This design was run with modified .lib files in place of the original ASAP7 PDK's. Gate delays, capacitances and power were changed (see the excerpt below), so these are not the results of the original ASAP7. The PDK's .lef, .gds and wire RC files are unchanged.

--- src/rtl/spi_frame_shifter.sv ---
// SPI mode-0 frame shifter driven by conditioned SCLK/CS/MOSI.
// Receives MSB-first words, drives a registered MISO, flags aborted frames.
//
// Ports:
//   clk, reset           system clock, async active-high reset
//   cs_cond              conditioned chip select (active low)
//   sclk_posedge/negedge one-cycle SCLK edge pulses
//   mosi_cond            conditioned MOSI level
//   tx_data, tx_load     word to transmit, load strobe (IDLE only)
//   rx_data, rx_valid    last received word, one-cycle update pulse
//   miso                 registered serial output
//   busy                 high while a frame is active
//   frame_abort          one-cycle pulse: CS released mid-word
//   bit_count            bits captured in the current word
module spi_frame_shifter #(
  parameter int WIDTH = 8,
  localparam int CNTW = $clog2(WIDTH)
) (
  input  logic             clk,
  input  logic             reset,
  input  logic             cs_cond,
  input  logic             sclk_posedge,
  input  logic             sclk_negedge,
  input  logic             mosi_cond,
  input  logic [WIDTH-1:0] tx_data,
  input  logic             tx_load,
  output logic [WIDTH-1:0] rx_data,
  output logic             rx_valid,
  output logic             miso,
  output logic             busy,
  output logic             frame_abort,
  output logic [CNTW-1:0]  bit_count
);

  localparam logic [0:0] IDLE  = 1'b0;
  localparam logic [0:0] SHIFT = 1'b1;

  localparam logic [CNTW-1:0] LAST = CNTW'(WIDTH - 1);

  logic [0:0]       state;
  logic [WIDTH-1:0] rx_shift;
  logic [WIDTH-1:0] tx_shift;

  assign busy = (state == SHIFT);

  always_ff @(posedge clk or posedge reset) begin
    if (reset) begin
      state       <= IDLE;
      rx_data     <= '0;
      rx_shift    <= '0;
      tx_shift    <= '0;
      rx_valid    <= 1'b0;
      miso        <= 1'b0;
      frame_abort <= 1'b0;
      bit_count   <= '0;
    end else begin
      rx_valid    <= 1'b0;
      frame_abort <= 1'b0;
      case (state)
        IDLE: begin
          miso <= 1'b0;
          if (tx_load)
            tx_shift <= tx_data;
          if (!cs_cond) begin
            state     <= SHIFT;
            bit_count <= '0;
            // A same-cycle load must present its MSB immediately.
            miso      <= tx_load ? tx_data[WIDTH-1]
                                 : tx_shift[WIDTH-1];
          end
        end
        SHIFT: begin
          // CS release wins over any edge pulse in the same cycle.
          if (cs_cond) begin
            state       <= IDLE;
            miso        <= 1'b0;
            frame_abort <= (bit_count != '0);
            bit_count   <= '0;
          end else if (sclk_posedge) begin
            rx_shift <= {rx_shift[WIDTH-2:0], mosi_cond};
            if (bit_count == LAST) begin
              rx_data   <= {rx_shift[WIDTH-2:0], mosi_cond};
              rx_valid  <= 1'b1;
              bit_count <= '0;
            end else begin
              bit_count <= bit_count + CNTW'(1);
            end
          end else if (sclk_negedge) begin
            // Count of zero on a falling edge means a word just
            // finished: start the next word from tx_data.
            if (bit_count != '0) begin
              tx_shift <= tx_shift << 1;
              miso     <= tx_shift[WIDTH-2];
            end else begin
              tx_shift <= tx_data;
              miso     <= tx_data[WIDTH-1];
            end
          end
        end
        default: state <= IDLE;
      endcase
    end
  end

endmodule

--- config.mk ---
export PLATFORM = asap7
export DESIGN_NAME = spi_frame_shifter
export DESIGN_NICKNAME = d
export VERILOG_FILES = /design/src/rtl/spi_frame_shifter.sv
export SDC_FILE = /design/constraint.sdc
export NUM_CORES = 1
export LEC_CHECK = 0
export ABC_AREA = 0
export BUFFER_PORTS_ARGS = -buffer_cell BUFx2_ASAP7_75t_R
export CAP_MARGIN = 20
export CORE_ASPECT_RATIO = 1.5
export CORE_MARGIN = 0.75
export CORE_UTILIZATION = 55
export CORNER = WC
export DETAILED_ROUTE_END_ITERATION = 12
export PLACE_DENSITY_LB_ADDON = 0.05
export SYNTH_ARGS = -nofsm -noshare
export SYNTH_HDL_FRONTEND = slang
export SYNTH_SLANG_ARGS = --single-unit
export WC_NLDM_LIB_FILES = /design/modified/asap7sc7p5t_AO_RVT_SS_nldm_211120.lib /design/modified/asap7sc7p5t_INVBUF_RVT_SS_nldm_220122.lib /design/modified/asap7sc7p5t_OA_RVT_SS_nldm_211120.lib /design/modified/asap7sc7p5t_SIMPLE_RVT_SS_nldm_211120.lib /design/modified/asap7sc7p5t_SEQ_RVT_SS_nldm_220123.lib
--- constraint.sdc ---
# times in ps, capacitances in fF
create_clock -name clk -period 260 [get_ports clk]
set_input_delay 13 -clock clk [delete_from_list [all_inputs] [get_ports clk]]
set_output_delay 13 -clock clk [all_outputs]
set_load 5 [all_outputs]
--- asap7_excerpts/config.mk ---
# From asap7/config.mk (excerpt)
# The design's config.mk overrides what is set with ?=.
export DONT_USE_CELLS          = *x1p*_ASAP7* *xp*_ASAP7*
export DONT_USE_CELLS          += SDF* ICG*
export PLACE_DENSITY ?= 0.60
export MIN_ROUTING_LAYER       ?= M2
export MIN_CLK_ROUTING_LAYER   ?= M4
export MAX_ROUTING_LAYER       ?= M7
--- asap7_excerpts/tech.lef ---
# From asap7/lef/asap7_tech_1x_201209.lef (excerpt)
LAYER M1
  TYPE ROUTING ;
  DIRECTION VERTICAL ;
  PITCH 0.036 ;
  WIDTH 0.018 ;
END M1
LAYER M2
  TYPE ROUTING ;
  DIRECTION HORIZONTAL ;
  WIDTH 0.018 ;
  PITCH 0.045 0.036 ;
END M2
LAYER M3
  TYPE ROUTING ;
  DIRECTION VERTICAL ;
  PITCH 0.036 ;
  WIDTH 0.018 ;
END M3
LAYER M4
  TYPE ROUTING ;
  DIRECTION HORIZONTAL ;
  PITCH 0.048 ;
  WIDTH 0.024 ;
END M4
LAYER M5
  TYPE ROUTING ;
  DIRECTION VERTICAL ;
  PITCH 0.048 ;
  WIDTH 0.024 ;
END M5
LAYER M6
  TYPE ROUTING ;
  DIRECTION HORIZONTAL ;
  PITCH 0.064 ;
  WIDTH 0.032 ;
END M6
LAYER M7
  TYPE ROUTING ;
  DIRECTION VERTICAL ;
  PITCH 0.064 ;
  WIDTH 0.032 ;
  TYPE ROUTING ;
  DIRECTION VERTICAL ;
END M7
# From asap7/lef/asap7sc7p5t_28_R_1x_220121a.lef (excerpt)
SITE asap7sc7p5t
  CLASS CORE ;
  SIZE 0.054 BY 0.270 ;
END asap7sc7p5t
--- asap7_excerpts/setRC.tcl ---
# From asap7/setRC.tcl (excerpt)
# kohm/um and fF/um, for estimates until the routed wires are extracted.
set_layer_rc -layer M2 -resistance 4.62311E-02 -capacitance 1.84542E-01
set_layer_rc -layer M3 -resistance 3.63251E-02 -capacitance 1.53955E-01
set_layer_rc -layer M4 -resistance 2.03083E-02 -capacitance 1.89434E-01
set_layer_rc -layer M5 -resistance 1.93005E-02 -capacitance 1.71593E-01
set_layer_rc -layer M6 -resistance 1.18619E-02 -capacitance 1.76146E-01
set_layer_rc -layer M7 -resistance 1.25311E-02 -capacitance 1.47030E-01
set_wire_rc -signal -resistance 3.23151E-02 -capacitance 1.73323E-01
set_wire_rc -clock -resistance 5.13971E-02 -capacitance 1.44549E-01
--- asap7_excerpts/modified/cells.lib ---
/* modified .lib (not the original values) */
/* Excerpt of the modified library that the flow read. It holds, for a selection of cell families,
   the type with the most instances after synthesis of run 1. Some cells of the worst setup path
   after synthesis of run 1 are included. Delay tables are given for some arcs of that path, cut to
   the rows and columns near its slews and loads. Of an arc's conditions, only those that set its
   delay on the path are kept. The other tables are samples, cut to their first index points. All
   files have the units and conditions of the first. Other cells, attributes and tables are omitted.
   */
/* /design/modified/asap7sc7p5t_AO_RVT_SS_nldm_211120.lib (modified) */
library (asap7sc7p5t_AO_RVT_SS_nldm_211120) {
  delay_model : table_lookup;
  capacitive_load_unit (1,ff);
  leakage_power_unit : "1pW";
  time_unit : "1ps";
  voltage_unit : "1V";
  input_threshold_pct_fall : 50;
  input_threshold_pct_rise : 50;
  nom_voltage : 0.63;
  output_threshold_pct_fall : 50;
  output_threshold_pct_rise : 50;
  slew_lower_threshold_pct_fall : 10;
  slew_lower_threshold_pct_rise : 10;
  slew_upper_threshold_pct_fall : 90;
  slew_upper_threshold_pct_rise : 90;
  lu_table_template (delay_template_7x7_x1) {
    variable_1 : input_net_transition;
    variable_2 : total_output_net_capacitance;
  }
  cell (AO22x1_ASAP7_75t_R) {
    area : 0.13122;
    pin (Y) {
      direction : output;
      function : "(A1 * A2) + (B1 * B2)";
      timing () {
        related_pin : "B1";
        timing_sense : positive_unate;
        timing_type : combinational;
        when : "(!A1 * A2 * B2)";
        cell_fall (delay_template_7x7_x1) {
          index_1 ("5, 10, 20");
          index_2 ("0.72, 1.44, 2.88");
          values ( \
            "23.5209, 26.7194, 32.0509", \
            "24.3217, 27.5053, 32.8428", \
            "26.1189, 29.3148, 34.6483" \
          );
        }
      }
    }
    pin (A1) {
      direction : input;
      capacitance : 0.371734;
    }
    pin (A2) {
      direction : input;
      capacitance : 0.407327;
    }
    pin (B1) {
      direction : input;
      capacitance : 0.395697;
    }
    pin (B2) {
      direction : input;
      capacitance : 0.423058;
    }
  }
  cell (AOI22x1_ASAP7_75t_R) {
    area : 0.1458;
    leakage_power () {
      value : 4510.31;
    }
    pin (Y) {
      direction : output;
      function : "(!A1 * !B1) + (!A1 * !B2) + (!A2 * !B1) + (!A2 * !B2)";
    }
    pin (A1) {
      direction : input;
      capacitance : 1.05679;
    }
    pin (A2) {
      direction : input;
      capacitance : 1.20064;
    }
    pin (B1) {
      direction : input;
      capacitance : 0.964207;
    }
    pin (B2) {
      direction : input;
      capacitance : 1.11103;
    }
  }
}
/* /design/modified/asap7sc7p5t_INVBUF_RVT_SS_nldm_220122.lib (modified) */
library (asap7sc7p5t_INVBUF_RVT_SS_nldm_211120) {
  lu_table_template (delay_template_7x7_x1) {
    variable_1 : input_net_transition;
    variable_2 : total_output_net_capacitance;
  }
  cell (BUFx2_ASAP7_75t_R) {
    area : 0.0729;
    leakage_power () {
      value : 1848.18;
    }
    pin (Y) {
      direction : output;
      function : "A";
      timing () {
        related_pin : "A";
        timing_sense : positive_unate;
        timing_type : combinational;
        cell_rise (delay_template_7x7_x1) {
          index_1 ("5, 10, 20");
          index_2 ("1.44, 2.88");
          values ( \
            "14.6443, 17.8229", \
            "15.7825, 18.9754", \
            "17.9382, 21.1022" \
          );
        }
      }
    }
    pin (A) {
      direction : input;
      capacitance : 0.42546;
    }
  }
  cell (INVx1_ASAP7_75t_R) {
    area : 0.04374;
    leakage_power () {
      value : 1371.89;
    }
    pin (Y) {
      direction : output;
      function : "!A";
      timing () {
        related_pin : "A";
        timing_sense : negative_unate;
        timing_type : combinational;
        cell_rise (delay_template_7x7_x1) {
          index_1 ("20, 40, 80");
          index_2 ("5.76, 11.52, 23.04");
          values ( \
            "53.9048, 95.4688, 178.671", \
            "62.5419, 103.98, 186.878", \
            "79.7085, 121.275, 203.912" \
          );
        }
      }
    }
    pin (A) {
      direction : input;
      capacitance : 0.44565;
    }
  }
}
/* /design/modified/asap7sc7p5t_OA_RVT_SS_nldm_211120.lib (modified) */
library (asap7sc7p5t_OA_RVT_SS_nldm_211120) {
  lu_table_template (delay_template_7x7_x1) {
    variable_1 : input_net_transition;
    variable_2 : total_output_net_capacitance;
  }
  power_lut_template (power_template_7x7_x1) {
    variable_1 : input_transition_time;
    variable_2 : total_output_net_capacitance;
  }
  cell (OA21x2_ASAP7_75t_R) {
    area : 0.10206;
    leakage_power () {
      value : 2745.25;
    }
    pin (Y) {
      direction : output;
      function : "(A1 * B) + (A2 * B)";
      timing () {
        related_pin : "A1";
        timing_sense : positive_unate;
        timing_type : combinational;
        cell_rise (delay_template_7x7_x1) {
          index_1 ("5, 10");
          index_2 ("1.44, 2.88, 5.76");
          values ( \
            "22.9499, 27.3596, 35.0562", \
            "24.1136, 28.5293, 36.2284" \
          );
        }
      }
      internal_power () {
        related_pin : "B";
        when : "(!A1 * A2)";
        rise_power (power_template_7x7_x1) {
          index_1 ("5, 10, 20");
          index_2 ("1.44, 2.88");
          values ( \
            "0.150043, 0.156634", \
            "0.147944, 0.154303", \
            "0.144398, 0.150156" \
          );
        }
      }
    }
    pin (A1) {
      direction : input;
      capacitance : 0.436054;
    }
    pin (A2) {
      direction : input;
      capacitance : 0.461485;
    }
    pin (B) {
      direction : input;
      capacitance : 0.451867;
    }
  }
}
/* /design/modified/asap7sc7p5t_SIMPLE_RVT_SS_nldm_211120.lib (modified) */
library (asap7sc7p5t_SIMPLE_RVT_SS_nldm_211120) {
  lu_table_template (delay_template_7x7_x1) {
    variable_1 : input_net_transition;
    variable_2 : total_output_net_capacitance;
  }
  power_lut_template (power_template_7x7_x1) {
    variable_1 : input_transition_time;
    variable_2 : total_output_net_capacitance;
  }
  cell (AND3x1_ASAP7_75t_R) {
    area : 0.08748;
    leakage_power () {
      value : 1688.74;
    }
    pin (Y) {
      direction : output;
      function : "(A * B * C)";
      timing () {
        related_pin : "B";
        timing_sense : positive_unate;
        timing_type : combinational;
        cell_rise (delay_template_7x7_x1) {
          index_1 ("80, 160");
          index_2 ("0.72, 1.44");
          values ( \
            "37.2924, 41.8595", \
            "45.8443, 50.576" \
          );
        }
      }
    }
    pin (A) {
      direction : input;
      capacitance : 0.625482;
    }
    pin (B) {
      direction : input;
      capacitance : 0.582692;
    }
    pin (C) {
      direction : input;
      capacitance : 0.581791;
    }
  }
  cell (NAND2x1_ASAP7_75t_R) {
    area : 0.08748;
    leakage_power () {
      value : 1550.25;
    }
    pin (Y) {
      direction : output;
      function : "(!A) + (!B)";
      timing () {
        related_pin : "A";
        timing_sense : negative_unate;
        timing_type : combinational;
        cell_rise (delay_template_7x7_x1) {
          index_1 ("5, 10");
          index_2 ("0.72, 1.44, 2.88");
          values ( \
            "11.4731, 15.1111, 22.2337", \
            "12.7333, 16.4025, 23.5548" \
          );
        }
      }
      internal_power () {
        related_pin : "B";
        rise_power (power_template_7x7_x1) {
          index_1 ("5, 10");
          index_2 ("0.72, 1.44");
          values ( \
            "0.167221, 0.172451", \
            "0.160353, 0.166902" \
          );
        }
      }
    }
    pin (A) {
      direction : input;
      capacitance : 0.924899;
    }
    pin (B) {
      direction : input;
      capacitance : 0.924444;
    }
  }
  cell (NOR2x1_ASAP7_75t_R) {
    area : 0.08748;
    leakage_power () {
      value : 1934.12;
    }
    pin (Y) {
      direction : output;
      function : "(!A * !B)";
      timing () {
        related_pin : "A";
        timing_sense : negative_unate;
        timing_type : combinational;
        cell_rise (delay_template_7x7_x1) {
          index_1 ("5, 10, 20");
          index_2 ("0.72, 1.44, 2.88");
          values ( \
            "12.5502, 16.7353, 25.0142", \
            "14.0191, 18.2353, 26.5481", \
            "16.562, 20.8096, 29.173" \
          );
        }
      }
    }
    pin (A) {
      direction : input;
      capacitance : 0.714556;
    }
    pin (B) {
      direction : input;
      capacitance : 0.726297;
    }
  }
  cell (OR3x1_ASAP7_75t_R) {
    area : 0.08748;
    leakage_power () {
      value : 1369.98;
    }
    pin (Y) {
      direction : output;
      function : "(A) + (B) + (C)";
      timing () {
        related_pin : "A";
        timing_sense : positive_unate;
        timing_type : combinational;
        cell_rise (delay_template_7x7_x1) {
          index_1 ("5, 10, 20");
          index_2 ("0.72, 1.44, 2.88");
          values ( \
            "14.4381, 18.0958, 25.1047", \
            "15.747, 19.4227, 26.4646", \
            "18.3573, 22.0135, 28.9753" \
          );
        }
      }
    }
    pin (A) {
      direction : input;
      capacitance : 0.626064;
    }
    pin (B) {
      direction : input;
      capacitance : 0.582429;
    }
    pin (C) {
      direction : input;
      capacitance : 0.583023;
    }
  }
  cell (TIEHIx1_ASAP7_75t_R) {
    area : 0.04374;
    leakage_power () {
      value : 2.27961;
    }
    pin (H) {
      direction : output;
      function : "1";
    }
  }
  cell (XNOR2x2_ASAP7_75t_R) {
    area : 0.16038;
    leakage_power () {
      value : 3706.35;
    }
    pin (Y) {
      direction : output;
      function : "(A * B) + (!A * !B)";
      timing () {
        related_pin : "B";
        timing_sense : negative_unate;
        timing_type : combinational;
        when : "!A";
        cell_fall (delay_template_7x7_x1) {
          index_1 ("10, 20");
          index_2 ("1.44, 2.88");
          values ( \
            "47.6386, 52.6871", \
            "50.3564, 55.3946" \
          );
        }
      }
    }
    pin (A) {
      direction : input;
      capacitance : 1.0285;
    }
    pin (B) {
      direction : input;
      capacitance : 0.979022;
    }
  }
}
/* /design/modified/asap7sc7p5t_SEQ_RVT_SS_nldm_220123.lib (modified) */
library (asap7sc7p5t_SEQ_RVT_SS_nldm_220123) {
  lu_table_template (delay_template_7x7) {
    variable_1 : input_net_transition;
    variable_2 : total_output_net_capacitance;
  }
  power_lut_template (passive_power_template_7x1) {
    variable_1 : input_transition_time;
  }
  cell (DFFASRHQNx1_ASAP7_75t_R) {
    area : 0.37908;
    leakage_power () {
      value : 6046.63;
    }
    pin (QN) {
      direction : output;
      function : "IQN";
      timing () {
        related_pin : "CLK";
        timing_sense : non_unate;
        timing_type : rising_edge;
        cell_fall (delay_template_7x7) {
          index_1 ("5, 10, 20");
          index_2 ("1.44, 2.88, 5.76");
          values ( \
            "53.819, 62.3364, 74.6664", \
            "54.931, 63.45, 75.7716", \
            "57.1378, 65.6598, 77.9868" \
          );
        }
      }
    }
    pin (CLK) {
      direction : input;
      capacitance : 0.390584;
      internal_power () {
        when : "(!D * !RESETN * !SETN * !QN)";
        rise_power (passive_power_template_7x1) {
          index_1 ("5, 10");
          values ( \
            "0.195287, 0.19384" \
          );
        }
      }
    }
    pin (D) {
      direction : input;
      capacitance : 0.47503;
    }
    pin (RESETN) {
      direction : input;
      capacitance : 0.633622;
    }
    pin (SETN) {
      direction : input;
      capacitance : 0.923769;
    }
    ff (IQN,IQNN) {
      clear : "!SETN";
      clocked_on : "CLK";
      next_state : "!D";
      preset : "!RESETN";
    }
  }
}
The following results are with the modified .lib, not the original.
* Word level (Yosys, flattened, before mapping) *
Cells that the tools add are included.

word-level totals
  output and inout bits = 15
  logic and storage cells = 51
  bits in registers = 30
  input port bits = 15

operators by class
  equal/unequal tests = 9
  multiplexer cells = 25
  $add $sub $neg = 1
  bitwise logic cells = 2
  reductions and logical operators = 6

operators by type and width
  kind                                                            number
  8-bit 2-to-1 mux                                                5
  8-bit case mux with 2 select lines                              1
  1-bit 2-to-1 mux                                                13
  3-bit 2-to-1 mux                                                4
  2-bit inequality test (second input constant)                   5
  3-bit inequality test (second input constant)                   3
  4-bit AND reduction                                             2
  3-bit case mux with 2 select lines                              1
  2-bit AND reduction                                             2
  3-bit by 1-bit adder with 3-bit output (second input constant)  1
  3-bit == test (second input constant)                           1
  3-bit AND reduction                                             1
  3-bit nonzero test                                              1
  1-bit inverter                                                  2
  1-bit case mux with 2 select lines                              1

* Longest topological paths before layout *
Gate-level depths: netlist of run 1.

  depth after elaboration = 6
  mapped depth = 7
  depth with buffers taken out = 5

* Least setup slack after synthesis of run 1 *
No wires, ideal clock.

  path type = flip-flop to flip-flop
  start = register bit_count[1]
  end = register bit_count[2]
  path buffers = 0
  data required time = 253.4 ps
  stages on the path, launching flop included = 5
  slack = 16.0 ps
  clock period less this slack = 244.0 ps
  data arrival time = 237.4 ps
  cells stage by stage = DFFASRHQNx1 -> INVx1 -> AND3x1 -> XNOR2x2 -> AO22x1

on the way
  longest elaborated chain between the ends = 5
  elaborated cells on any way between the ends = 6
  those cells by class = add/sub: 1; eq/ne: 1; mux: 4

RTL lines
  element                                                                  line    RTL
  start: declaration                                                       32      output logic [CNTW-1:0] bit_count
  start signal: assignment                                                 86      bit_count <= bit_count + CNTW'(1);
  3-bit by 1-bit adder with 3-bit output or 3-bit == test (tied branches)  86, 81
  3-bit 2-to-1 mux *                                                       81      if (bit_count == LAST) begin
  3-bit 2-to-1 mux *                                                       79      end else if (sclk_posedge) begin
  3-bit 2-to-1 mux *                                                       74      if (cs_cond) begin
  3-bit case mux with 2 select lines *                                     59      case (state)

Every way passes the cells marked *; elsewhere a longest branch is shown, timed or not. The select of a mux whose other input is x is not followed.
A chain may end at the register's enable or synchronous reset.

* Worst setup path in the final report of run 1 *
  start = register state (netlist: busy)
  end = register rx_data[7]

on the way
  longest elaborated chain between the ends = 1

RTL lines
  element                               line  RTL
  start: declaration                    40    logic [0:0] state;
  start signal: assignment              48    state <= IDLE;
  start signal: assignment              65    state <= SHIFT;
  start signal: assignment              75    state <= IDLE;
  4-bit AND reduction (no source line)  --
  end signal: assignment                82    rx_data <= {rx_shift[WIDTH-2:0], mosi_cond};
  end: declaration                      27    output logic [WIDTH-1:0] rx_data,

No other way between the ends.

* Cells and area after synthesis of run 1, for the excerpt's cell types *
instances and area
  library cell      number  area (um^2)
  DFFASRHQNx1       30      11.372
  OA21x2            20      2.041
  INVx1             19      0.831
  NAND2x1           18      1.575
  AND3x1            12      1.050
  AOI22x1           7       1.021
  BUFx2             4       0.292
  NOR2x1            2       0.175
  OR3x1             2       0.175
  XNOR2x2           1       0.160
  AO22x1            1       0.131
  TIEHIx1           1       0.044
  other types (12)  25      2.741
  total             142     21.608

* Slew, load and delay along the worst setup path after synthesis of run 1 *
No wires, ideal clock.

launch
  path type = flip-flop to flip-flop
  launch clock arrival = 0.0 ps

arc by arc
  library cell  pins       edges         slew at the input (ps)  fanout  load (fF)  cell delay (ps)  output arrival (ps)
  DFFASRHQNx1   CLK to QN  rise to fall  0.0                     5       3.19       62.5             62.5
  INVx1         A to Y     fall to rise  37.8                    3       6.01       63.4             126.0
  AND3x1        B to Y     rise to rise  102.0                   1       0.98       41.3             167.3
  XNOR2x2       B to Y     rise to fall  19.4                    1       0.39       46.5             213.8
  AO22x1        B1 to Y    fall to fall  12.3                    1       0.47       23.6             237.4

at the end point
  data arrival time = 237.4 ps
  data required time = 253.4 ps
  slack = 16.0 ps

The following results are with the modified .lib, not the original.
==> impl_metrics.tcl, run 1 <==
set metrics [dict create \
    origin_of_the_critical_flop_to_flop_path "busy$_DFF_PP0_" \
    portBuffers 29 \
    yosysTopAreaCellShare_pct 52.6 \
    timing.critical_path.to_type "flop" \
    finish.net_count 232 \
    critPathMaxFanout 16 \
    fin_skew_ps 3.76 \
    cts_root_buf "BUFx2_ASAP7_75t_R" \
    critical_path.n_buffers_inverters 1 \
    tritoncts "done" \
    critical_path.cell_chain "OR3x1 > OR4x1 > INVx4 > OA21x2" \
    syn_to_final_growth_pct 28.6 \
    firstDrtPassIters 3 \
    period_minus_slack_ps 234 \
    number_of_ports_placed_on_the_die_boundary 30 \
    power_leakage_nw 339 \
    floorplan.rows 28 \
    grt_first_pass_wirelength_um 563 \
    clkPwrFrac_pct 22.0 \
    worst-r2r-cell-count 4 \
    worstSkewPairLatency_ps 40 \
    drv_slew 0 \
    route.antenna.remaining_nets 0 \
    drt_drc_violations_left 0 \
    pwr-share-seq_pct 50.1 \
    core_area_um2 38.4 \
    comb_power_share_pct 28.0 \
    worst-endpoint-arrival_ps 255 \
    cp_slowest_stage_delay_ps 57 \
    overall_global_routing_usage_pct 7.29 \
    fin_tns_setup_ps 0 \
    grt_setup_unrepaired "false" \
    grt_pass1_vias 1436 \
    post_synth_main_area_contributors "DFFASRHQNx1_ASAP7_75t_R 53%, OA21x2_ASAP7_75t_R 9.4%, NAND2x1_ASAP7_75t_R 7.3%" \
    yosysUniqueCellTypes 24 \
    worst_setup_hold_path_clk_slew_ps 25 \
    synth_warnings 1 \
    via_count 1479 \
    timing.hold.ws_ps 2.35 \
    setup_viol_count_final 0 \
    place_ws_ps 31.2 \
    synthCells 142 \
    antenna_cells 0 \
    internal-power_mw 0.146 \
    postLayoutSetupSlackWorst_ps 25.7 \
    cp_slowest_cell "DFFASRHQNx1_ASAP7_75t_R" \
    total_half_perimeter_wirelength_after_legalization_and_detailed_placement_um 258 \
    wl_cell_um 1.23 \
    grt_overflow_total 0 \
    cts.sinks 30 \
    worstSetupPathType "reg2reg" \
    syn_avg_cell_area_um2 0.152 \
    crit_family "simple AND/OR/NAND/NOR gates" \
    worst_hold_path.endpoint "busy$_DFF_PP0_" \
    reg2reg_to "rx_data[7]$_DFFE_PP0P_" \
    timing.slew.headroom_pct 68.4 \
    holdPathStages 3 \
    report.final.hold_viol_count 0 \
    gpl.final_weighted_congestion 0.521 \
    portion_of_the_post_synthesis_area_used_by_sequential_elements_pct 52.6 \
    cts_made_buffers 5 \
    routedLengthm2_um 114 \
    cap_violations 0 \
    initial_utilization_pct 56.3 \
    irDropWorstVdd_mv 4.03 \
    grt_max_degree 31 \
    worst_slew_pin_slew_ps 101 \
    ys_ff_latch 30 \
    final.period_utilization_pct 90.1 \
    crit_required_ps 281 \
    timing.hold.worst.class "in2reg" \
    path_depth 4 \
    violation_count_after_the_first_detailed_route_iteration 10 \
    flop_to_flop_setup_slack_ps 26 \
    routed-wl-m3_um 190 \
    route.m4.wl_um 21 \
    post_synth_instance_area_um2 21.6 \
    outcome "complete, no violations" \
    p_switching_mw 0.0844 \
    drive_above_1_share_pct 37.2 \
    clock_tree.htree_level_count 2 \
    die_width_um 6.62 \
    full_die_area_um2 60.7 \
    die_height_um 9.18 \
    cp-start-kind "flop" \
    fmax_mhz 4270 \
    power_density_nw_per_um2 8310 \
    hold_crit_start "cs_cond" \
    cts.repair_timing.setup_buffer_count 0 \
    via_per_inst 5.40 \
    maxUsedRoutingLayer "M5" \
    switching_share_pct 36.5 \
    route.final.wire_length_um 338 \
    synth_area_leader_cell "DFFASRHQNx1_ASAP7_75t_R" \
    clockBufferDepth 2 \
]
metal layers:
| layer | track usage [%] | vias to the layer above |
|---|---|---|
| M7 | 0 | - |
| M6 | 0 | 0 |
| M5 | 2.87 | 0 |
| M4 | 3.02 | 20 |
| M3 | 16.6 | 49 |
| M2 | 12.6 | 821 |
| M1 | - | 589 |
state kept, by name, summed over array words and instances, names as in the netlist:
register and flops:
miso 1, rx_data 8, rx_valid 1, frame_abort 1, tx_shift 8, rx_shift 7, bit_count 3, busy 1
tightest hold or removal path, delay by kind of cell:
family                 cells  cell delay (ps)
buffers and inverters      3               42
Yosys cell counts:
cell / count
OR4x1_ASAP7_75t_R: 1
OA21x2_ASAP7_75t_R: 20
NOR2x1_ASAP7_75t_R: 2
AOI21x1_ASAP7_75t_R: 7
NAND3x1_ASAP7_75t_R: 1
BUFx2_ASAP7_75t_R: 4
BUFx3_ASAP7_75t_R: 1
OR3x1_ASAP7_75t_R: 2
BUFx12f_ASAP7_75t_R: 1
AO32x1_ASAP7_75t_R: 3
AND3x1_ASAP7_75t_R: 12
DFFASRHQNx1_ASAP7_75t_R: 30
AO21x1_ASAP7_75t_R: 5
AND2x2_ASAP7_75t_R: 1
OR2x2_ASAP7_75t_R: 1
TIEHIx1_ASAP7_75t_R: 1
XNOR2x2_ASAP7_75t_R: 1
AO22x1_ASAP7_75t_R: 1
NAND2x1_ASAP7_75t_R: 18
INVx4_ASAP7_75t_R: 1
INVx1_ASAP7_75t_R: 19
AOI22x1_ASAP7_75t_R: 7
BUFx6f_ASAP7_75t_R: 1
INVx2_ASAP7_75t_R: 2
worst max path at each step:
stage	start	slack [ps]	end
final	busy$_DFF_PP0_	26	rx_data[7]$_DFFE_PP0P_
after detailed placement	busy$_DFF_PP0_	31	rx_data[7]$_DFFE_PP0P_
after global routing	busy$_DFF_PP0_	21	rx_data[7]$_DFFE_PP0P_
after global placement	busy$_DFF_PP0_	34	rx_data[7]$_DFFE_PP0P_
after floorplan	bit_count[1]$_DFFE_PP0P_	16	bit_count[2]$_DFFE_PP0P_
after CTS	busy$_DFF_PP0_	26	rx_data[7]$_DFFE_PP0P_
layout make-up:
type | instances | area, µm²
clock buffers | 5 | 0.365
flip-flops and latches | 30 | 11.4
repair buffers | 46 | 3.46
inverters | 22 | 1.05
tie cells | 30 | 1.31
clock inverters | 3 | 0.233
well taps | 56 | 1.63
fillers | 219 | 10.6
multi-input cells | 82 | 8.37
cell families (layout without fill, tap and decap cells):
family | Yosys count | count (layout) | synth area share (%)
DFF | 30 | 30 | 52.6
and+or+nand+nor | 38 | 38 | 15.8
other | 1 | 30 | 0.202
buffers and inverters | 29 | 76 | 8.43
xor gates and xnor gates | 1 | 1 | 0.742
AOI/OAI and AO/OA | 43 | 43 | 22.2
repair_timing:
| item | CTS | global route |
|---|---|---|
| endpoints found under the hold margin | 10 | 1 |
| hold buffers | 9 | 1 |
| gates resized for setup | 0 | 0 |
power groups by stage:
stage	combinational (mW)	sequential (mW)	clock (mW)
floorplan	0.0513	0.115	0
global placement	0.0622	0.117	0
detailed placement	0.0628	0.117	0
CTS	0.0645	0.116	0.0525
global route	0.0686	0.117	0.0554
finish	0.0646	0.116	0.0508
metrics by stage:
| stage | area [µm²] | std cells | util, % | power, mW |
|---|---|---|---|---|
| 4_1_cts | 27.7 | 273 | 72.2 | 0.233 |
| 3_3_place_gp | 26.5 | 256 | 69.0 | 0.179 |
| 3_5_place_dp | 26.5 | 256 | 69.0 | 0.180 |
| 6_report | 27.8 | 274 | 72.4 | 0.231 |
| 2_1_floorplan | 22.9 | 171 | - | 0.166 |
| 5_1_grt | 27.8 | 274 | 72.4 | 0.241 |
cells in the final DEF (no fill, tap or decap), types with 2 or more instances in the layout:
cell type	count
INVx3_ASAP7_75t_R	2
NAND2x1_ASAP7_75t_R	18
BUFx3_ASAP7_75t_R	7
OR3x1_ASAP7_75t_R	2
INVx1_ASAP7_75t_R	18
INVx2_ASAP7_75t_R	3
OA21x2_ASAP7_75t_R	20
NOR2x1_ASAP7_75t_R	2
TIEHIx1_ASAP7_75t_R	30
AO32x1_ASAP7_75t_R	3
BUFx2_ASAP7_75t_R	44
DFFASRHQNx1_ASAP7_75t_R	30
AOI22x1_ASAP7_75t_R	7
AOI21x1_ASAP7_75t_R	7
AO21x1_ASAP7_75t_R	5
AND3x1_ASAP7_75t_R	12
INVx4_ASAP7_75t_R	2
Power figures use the tool's default switching activity.
==> run 2, diff against run 1 <==
--- a/config.mk
+++ b/config.mk
@@ -5,12 +5,12 @@
 export SDC_FILE = /design/constraint.sdc
 export NUM_CORES = 1
 export LEC_CHECK = 0
-export ABC_AREA = 0
+export ABC_AREA = 1
 export BUFFER_PORTS_ARGS = -buffer_cell BUFx2_ASAP7_75t_R
 export CAP_MARGIN = 20
 export CORE_ASPECT_RATIO = 1.5
 export CORE_MARGIN = 0.75
-export CORE_UTILIZATION = 55
+export CORE_UTILIZATION = 57
 export CORNER = WC
 export DETAILED_ROUTE_END_ITERATION = 12
 export PLACE_DENSITY_LB_ADDON = 0.05
The following results are with the modified .lib, not the original.
==> run 2 against run 1 <==
Effect of this change: the run now ends with hold timing unresolved; first-iteration DRC count rose by 110%; power rose by 17%; utilization rose by 1.4 points; sequential share of layout area fell by 3.7 points; clock skew rose by 0.10 ps; non-clock buffer count fell by 2; final area rose by 10%; flip-flop and latch count did not move; clock power rose by 4.5%; sequential power barely moved.
==> impl_metrics.tcl, run 2 <==
set metrics [dict create \
    die_height_um 9.50 \
    postLayoutCellArea_um2 30.6 \
    fin_tns_setup_ps 0 \
    core_area_um2 41.4 \
    via_per_inst 5.35 \
    use_m3_pct 20.2 \
    yosysTopAreaCellShare_pct 46.7 \
    fin_skew_ps 3.86 \
    place_ws_ps 43.1 \
    numPlacedInstances 283 \
    firstDrtPassIters 3 \
    synth_warnings 1 \
    dpl_cell_area_um2 29.2 \
    routed-wl-m3_um 242 \
    syn_to_final_growth_pct 25.6 \
    clkPwrFrac_pct 19.7 \
    yosysMostFrequentCell "DFFASRHQNx1_ASAP7_75t_R" \
    gpl.final_weighted_congestion 0.514 \
    route.final.wire_length_um 408 \
    clockBufferDepth 2 \
    yosysUniqueCellTypes 18 \
    tritoncts "done" \
    layout.cells.most_common "BUFx2_ASAP7_75t_R" \
    postLayoutSetupSlackWorst_ps 39.9 \
    switching_share_pct 43.1 \
    grt_first_pass_wirelength_um 681 \
    timing.critical_path.to_type "flop" \
    synth_area_leader_cell "DFFASRHQNx1_ASAP7_75t_R" \
    total_half_perimeter_wirelength_after_legalization_and_detailed_placement_um 329 \
    route.antenna.remaining_nets 0 \
    outcome "complete, but fails checks" \
    gr-max-usage-layer "M3" \
    via_count 1615 \
    post_synth_most_frequent_cells "30 x DFFASRHQNx1_ASAP7_75t_R, 28 x INVx1_ASAP7_75t_R, 27 x AOI21x1_ASAP7_75t_R" \
    antenna_cells 0 \
    power_leakage_nw 371 \
    post_synth_instance_area_um2 24.3 \
    wl_cell_um 1.35 \
    synthCells 170 \
    grt_overflow_total 0 \
    portion_of_the_post_synthesis_area_used_by_sequential_elements_pct 46.7 \
    power_density_nw_per_um2 8830 \
    final.period_utilization_pct 84.6 \
    cp-start-kind "flop" \
    final_core_util_pct 73.8 \
    layout.cells.non_filler 302 \
    setup_viol_count_final 0 \
    irDropWorstVdd_mv 4.58 \
    worst_setup_hold_path_clk_slew_ps 27 \
    portBuffers 29 \
    m2_resource_use_gr_pct 15.5 \
    pwr-share-seq_pct 42.8 \
    die_width_um 6.83 \
    initial_utilization_pct 58.7 \
    reg2reg_to "tx_shift[0]$_DFFE_PP0P_" \
    asyncSetResetFlopFracSynth_pct 100 \
    internal-power_mw 0.153 \
    cts.repair_timing.setup_buffer_count 0 \
    synth_top_flop_cell "DFFASRHQNx1_ASAP7_75t_R" \
    worst_slew_pin_slew_ps 109 \
    worst-endpoint-arrival_ps 242 \
    drive_above_1_share_pct 27.5 \
    cap_violations 0 \
    cts.sinks 30 \
    worstSetupPathType "reg2reg" \
    grt_setup_unrepaired "false" \
    cp_slowest_cell "DFFASRHQNx1_ASAP7_75t_R" \
    critPathMaxFanout 10 \
    cts_root_buf "BUFx2_ASAP7_75t_R" \
    timing.hold.worst.class "in2async" \
    route.m4.wl_um 24 \
    syn_avg_cell_area_um2 0.143 \
    period_minus_slack_ps 220 \
    worst-r2r-cell-count 4 \
    drt_drc_violations_left 0 \
    cp_slowest_stage_delay_ps 67 \
    clock_tree.htree_level_count 2 \
    report.final.hold_viol_count 1 \
    ys_ff_latch 30 \
    timing.hold.ws_ps -0.136 \
    fmax_mhz 4540 \
    overall_global_routing_usage_pct 8.63 \
    finalPower_mw 0.270 \
    number_of_ports_placed_on_the_die_boundary 30 \
    cts_made_buffers 5 \
    flop_to_flop_setup_slack_ps 40 \
    layout.cells.most_common_list "45 x BUFx2_ASAP7_75t_R, 30 x DFFASRHQNx1_ASAP7_75t_R, 30 x TIEHIx1_ASAP7_75t_R" \
    grt_pass1_vias 1601 \
    grt_max_degree 17 \
    crit_required_ps 282 \
    m4_usage_pct 2.55 \
    critical_path.cell_chain "NOR2x2 > AOI21x1 > NAND2x1 > OAI21x1" \
    largestRegisters "rx_data: 8 flops, tx_shift: 8 flops, rx_shift: 7 flops" \
    p_switching_mw 0.116 \
    failed_checks "hold timing" \
    timing.slew.headroom_pct 66.0 \
    floorplan.rows 29 \
    full_die_area_um2 64.9 \
    drv_slew 0 \
    finish.net_count 258 \
    violation_count_after_the_first_detailed_route_iteration 21 \
    post_synth_main_area_contributors "DFFASRHQNx1_ASAP7_75t_R 47%, AOI21x1_ASAP7_75t_R 13%, OAI21x1_ASAP7_75t_R 12%" \
    origin_of_the_critical_flop_to_flop_path "busy$_DFF_PP0_" \
    routedLengthm2_um 126 \
    comb_power_share_pct 37.5 \
    worstSkewPairLatency_ps 41 \
]
## run 2: changes by cell type in the layout (fill, tap and decap cells not counted), moves of 3 or more
cell                 change
AND2x2_ASAP7_75t_R       +5
AND3x1_ASAP7_75t_R      -12
AO21x1_ASAP7_75t_R       +5
AO32x1_ASAP7_75t_R       -3
AOI21x1_ASAP7_75t_R     +20
AOI22x1_ASAP7_75t_R      -7
BUFx3_ASAP7_75t_R        -3
INVx1_ASAP7_75t_R        +9
NAND3x1_ASAP7_75t_R      +3
NOR2x1_ASAP7_75t_R       +6
OA21x2_ASAP7_75t_R      -20
OAI21x1_ASAP7_75t_R     +25
## run 2: repair_timing
item                      in CTS  in global routing
resized for setup              0                  0
hold buffers                  11                  0
hold endpoints to repair      12                  0
## run 2: per-layer routing
| layer | part of all wire (%) | vias to the layer above |
|---|---|---|
| M1 | - | 651 |
| M2 | 31 | 874 |
| M3 | 59 | 72 |
| M4 | 5.9 | 18 |
| M5 | 3.7 | 0 |
| M6 | 0 | 0 |
| M7 | 0 | - |
## run 2: power groups by stage
stage | combinational, mW | sequential [mW] | clock (mW)
after floorplan | 0.0850 | 0.115 | 0
after global placement | 0.0982 | 0.117 | 0
after detailed placement | 0.0993 | 0.118 | 0
after CTS | 0.102 | 0.116 | 0.0539
after global routing | 0.107 | 0.117 | 0.0579
final | 0.101 | 0.116 | 0.0531
## run 2: layout make-up
type | instances | area (µm²)
Tie cell | 30 | 1.31
Clock inverter | 3 | 0.233
Timing Repair Buffer | 44 | 3.27
Clock buffer | 5 | 0.365
Fill cell | 231 | 10.9
Inverter | 32 | 1.55
Tap cell | 58 | 1.69
Sequential cell | 30 | 11.4
Multi-Input combinational cell | 100 | 10.8
## run 2: logic make-up after synthesis
| logic type | after synthesis | share of synthesized area [%] |
|---|---|---|
| flops | 30 | 46.7 |
| other cells | 1 | 0.180 |
| compound gates | 62 | 28.5 |
| buf+inv | 39 | 8.75 |
| simple gates | 38 | 15.8 |
## run 2: how the worst max path moves through the flow
stage	start	end	slack [ps]	depth (start not counted)
3_3_place_gp	busy$_DFF_PP0_	tx_shift[0]$_DFFE_PP0P_	50	4
5_1_grt	busy$_DFF_PP0_	rx_shift[0]$_DFFE_PP0P_	28	5
4_1_cts	busy$_DFF_PP0_	rx_shift[0]$_DFFE_PP0P_	41	5
3_5_place_dp	busy$_DFF_PP0_	tx_shift[0]$_DFFE_PP0P_	43	4
2_1_floorplan	busy$_DFF_PP0_	bit_count[2]$_DFFE_PP0P_	50	6
6_report	busy$_DFF_PP0_	tx_shift[0]$_DFFE_PP0P_	40	4
## run 2: critical path, delay by kind of cell (launching register included)
family	cells	cell delay, ps
AO/OA/AOI/OAI	2	67
flip-flops	1	67
AND/OR/NAND/NOR	2	63
==> run 3, diff against run 2 <==
==> constraint.sdc (replaced) <==
# times in ps, capacitances in fF
create_clock -name clk -period 230 [get_ports clk]
set_input_delay 11.5 -clock clk [delete_from_list [all_inputs] [get_ports clk]]
set_output_delay 11.5 -clock clk [all_outputs]
set_load 5 [all_outputs]
The following results are with the modified .lib, not the original.
==> run 3 against run 2 <==
Effect of this change: the run now ends clean; clock power increased by 19%; largest cell class unchanged; die area unchanged; largest power group unchanged; setup slack got worse by 13 ps; cell count increased by 2.0%; wire length increased by 2.2%; final area increased by 1.7%; utilization increased by 1.3 points.
==> impl_metrics.tcl, run 3 (synthesized netlist as in run 2, its figures left out) <==
set metrics [dict create \
    final.period_utilization_pct 88.5 \
    clock_tree.htree_level_count 2 \
    cp_slowest_cell "DFFASRHQNx1_ASAP7_75t_R" \
    fin_tns_setup_ps 0 \
    irDropWorstVdd_mv 4.19 \
    timing.slew.headroom_pct 73.1 \
    layout.cells.most_common_list "48 x BUFx2_ASAP7_75t_R, 30 x DFFASRHQNx1_ASAP7_75t_R, 30 x TIEHIx1_ASAP7_75t_R" \
    layout.cells.most_common "BUFx2_ASAP7_75t_R" \
    cap_violations 0 \
    overall_global_routing_usage_pct 9.20 \
    violation_count_after_the_first_detailed_route_iteration 25 \
    number_of_ports_placed_on_the_die_boundary 30 \
    gpl.final_weighted_congestion 0.552 \
    cts.sinks 30 \
    period_minus_slack_ps 203 \
    clockBufferDepth 2 \
    grt_first_pass_wirelength_um 730 \
    via_per_inst 5.38 \
    portBuffers 29 \
    finish.net_count 264 \
    antenna_cells 0 \
    drt_drc_violations_left 0 \
    core_area_um2 41.4 \
    via_count 1658 \
    cp-start-kind "flop" \
    worst-r2r-cell-count 5 \
    route.antenna.remaining_nets 0 \
    firstDrtPassIters 2 \
    worst_setup_hold_path_clk_slew_ps 26 \
    worst-endpoint-arrival_ps 226 \
    route.final.wire_length_um 417 \
    fin_skew_ps 3.68 \
    die_height_um 9.50 \
    power_density_nw_per_um2 10000 \
    cp_slowest_stage_delay_ps 68 \
    full_die_area_um2 64.9 \
    timing.critical_path.to_type "flop" \
    report.final.hold_viol_count 0 \
    tritoncts "done" \
    floorplan.rows 29 \
    grt_max_degree 31 \
    worstSetupPathType "reg2reg" \
    timing.hold.worst.class "in2async" \
    power_leakage_nw 378 \
    cts_root_buf "BUFx2_ASAP7_75t_R" \
    critPathMaxFanout 6 \
    critical_path.n_buffers_inverters 2 \
    setup_viol_count_final 0 \
    cts_repair_resize_count 0 \
    largestRegisters "rx_data: 8 flops, tx_shift: 8 flops, rx_shift: 7 flops" \
    grt_pass1_vias 1722 \
    drv_slew 0 \
    worstSkewPairLatency_ps 41 \
    worst_slew_pin_slew_ps 85.9 \
    path_depth 5 \
    crit_required_ps 252 \
    outcome "complete, no violations" \
    total_half_perimeter_wirelength_after_legalization_and_detailed_placement_um 334 \
    grt_setup_unrepaired "false" \
    crit_family "flip-flops" \
    grt_overflow_total 0 \
    die_width_um 6.83 \
    wl_cell_um 1.35 \
    final_core_util_pct 75.1 \
    fmax_mhz 4910 \
    drive_above_1_share_pct 29.2 \
    critical_path.cell_chain "BUFx3 > NAND2x1 > AND2x2 > INVx1 > AOI21x1" \
    cts_made_buffers 5 \
    initial_utilization_pct 58.7 \
    syn_to_final_growth_pct 27.8 \
]
-- run 3: repair_timing --
action                                  4_1_cts  5_1_grt
endpoints found under the setup margin        0        0
hold buffers                                 12        1
setup buffers                                 0        0
hold endpoints to repair                     13        1
-- run 3: worst paths after layout --
| path | start | endpoint | slack, ps |
|---|---|---|---|
| max in group asynchronous | reset | rx_valid$_DFF_PP0_ | 206 |
| hold / removal | reset | tx_shift[3]$_DFFE_PP0P_ | 2 |
| min in group clk | tx_data[4] | tx_shift[4]$_DFFE_PP0P_ | 3 |
| setup reg to reg | busy$_DFF_PP0_ | bit_count[0]$_DFFE_PP0P_ | 27 |
| hold reg to reg | rx_shift[6]$_DFFE_PP0P_ | rx_data[7]$_DFFE_PP0P_ | 47 |
| setup / recovery | busy$_DFF_PP0_ | bit_count[0]$_DFFE_PP0P_ | 27 |
-- run 3: per-layer routing --
metal  track usage [%]  routed length (µm)  part of all wire, %
M2                16.4                 121                   29
M3                21.3                 249                   60
M4                2.55                  27                  6.5
M7                   0                   0                    0
M5                3.98                  20                  4.8
M6                   0                   0                    0
-- run 3: worst reg2reg max path, stage delays in order (launching register included) --
cell,delay [ps]
DFFASRHQNx1_ASAP7_75t_R,68
BUFx3_ASAP7_75t_R,27
NAND2x1_ASAP7_75t_R,30
AND2x2_ASAP7_75t_R,30
INVx1_ASAP7_75t_R,16
AOI21x1_ASAP7_75t_R,13
-- run 3: power by group --
part / leakage, nW / switching [mW] / internal, mW / total (mW)
clock network: 9.45 / 0.0377 / 0.0253 / 0.0631
logic: 266 / 0.0767 / 0.0410 / 0.118
registers: 102 / 0.0155 / 0.115 / 0.131
total: 378 / 0.130 / 0.181 / 0.312
-- run 3: stage by stage --
stage / instances / hold slack [ps] / setup slack [ps] / instance area [µm²] / power [mW]
after global placement: 287 / 32.8 / 33.8 / 29.5 / 0.244
final: 308 / 2.49 / 26.5 / 31.1 / 0.312
after global routing: 308 / 0.164 / 18.4 / 31.1 / 0.326
after detailed placement: 287 / 33.2 / 28.4 / 29.5 / 0.248
after floorplan: 199 / 9.57 / 20.2 / 25.6 / 0.226
after CTS: 307 / 1.80 / 27.4 / 31.0 / 0.313
-- run 3: final cells by class --
cell class	instances	area, µm²
inverters	32	1.55
multi-input cells	100	10.8
clock buffers	7	0.554
repair buffers	50	3.76
clock inverters	1	0.0729
fillers	226	10.3
tie cells	30	1.31
flip-flops and latches	30	11.4
well taps	58	1.69
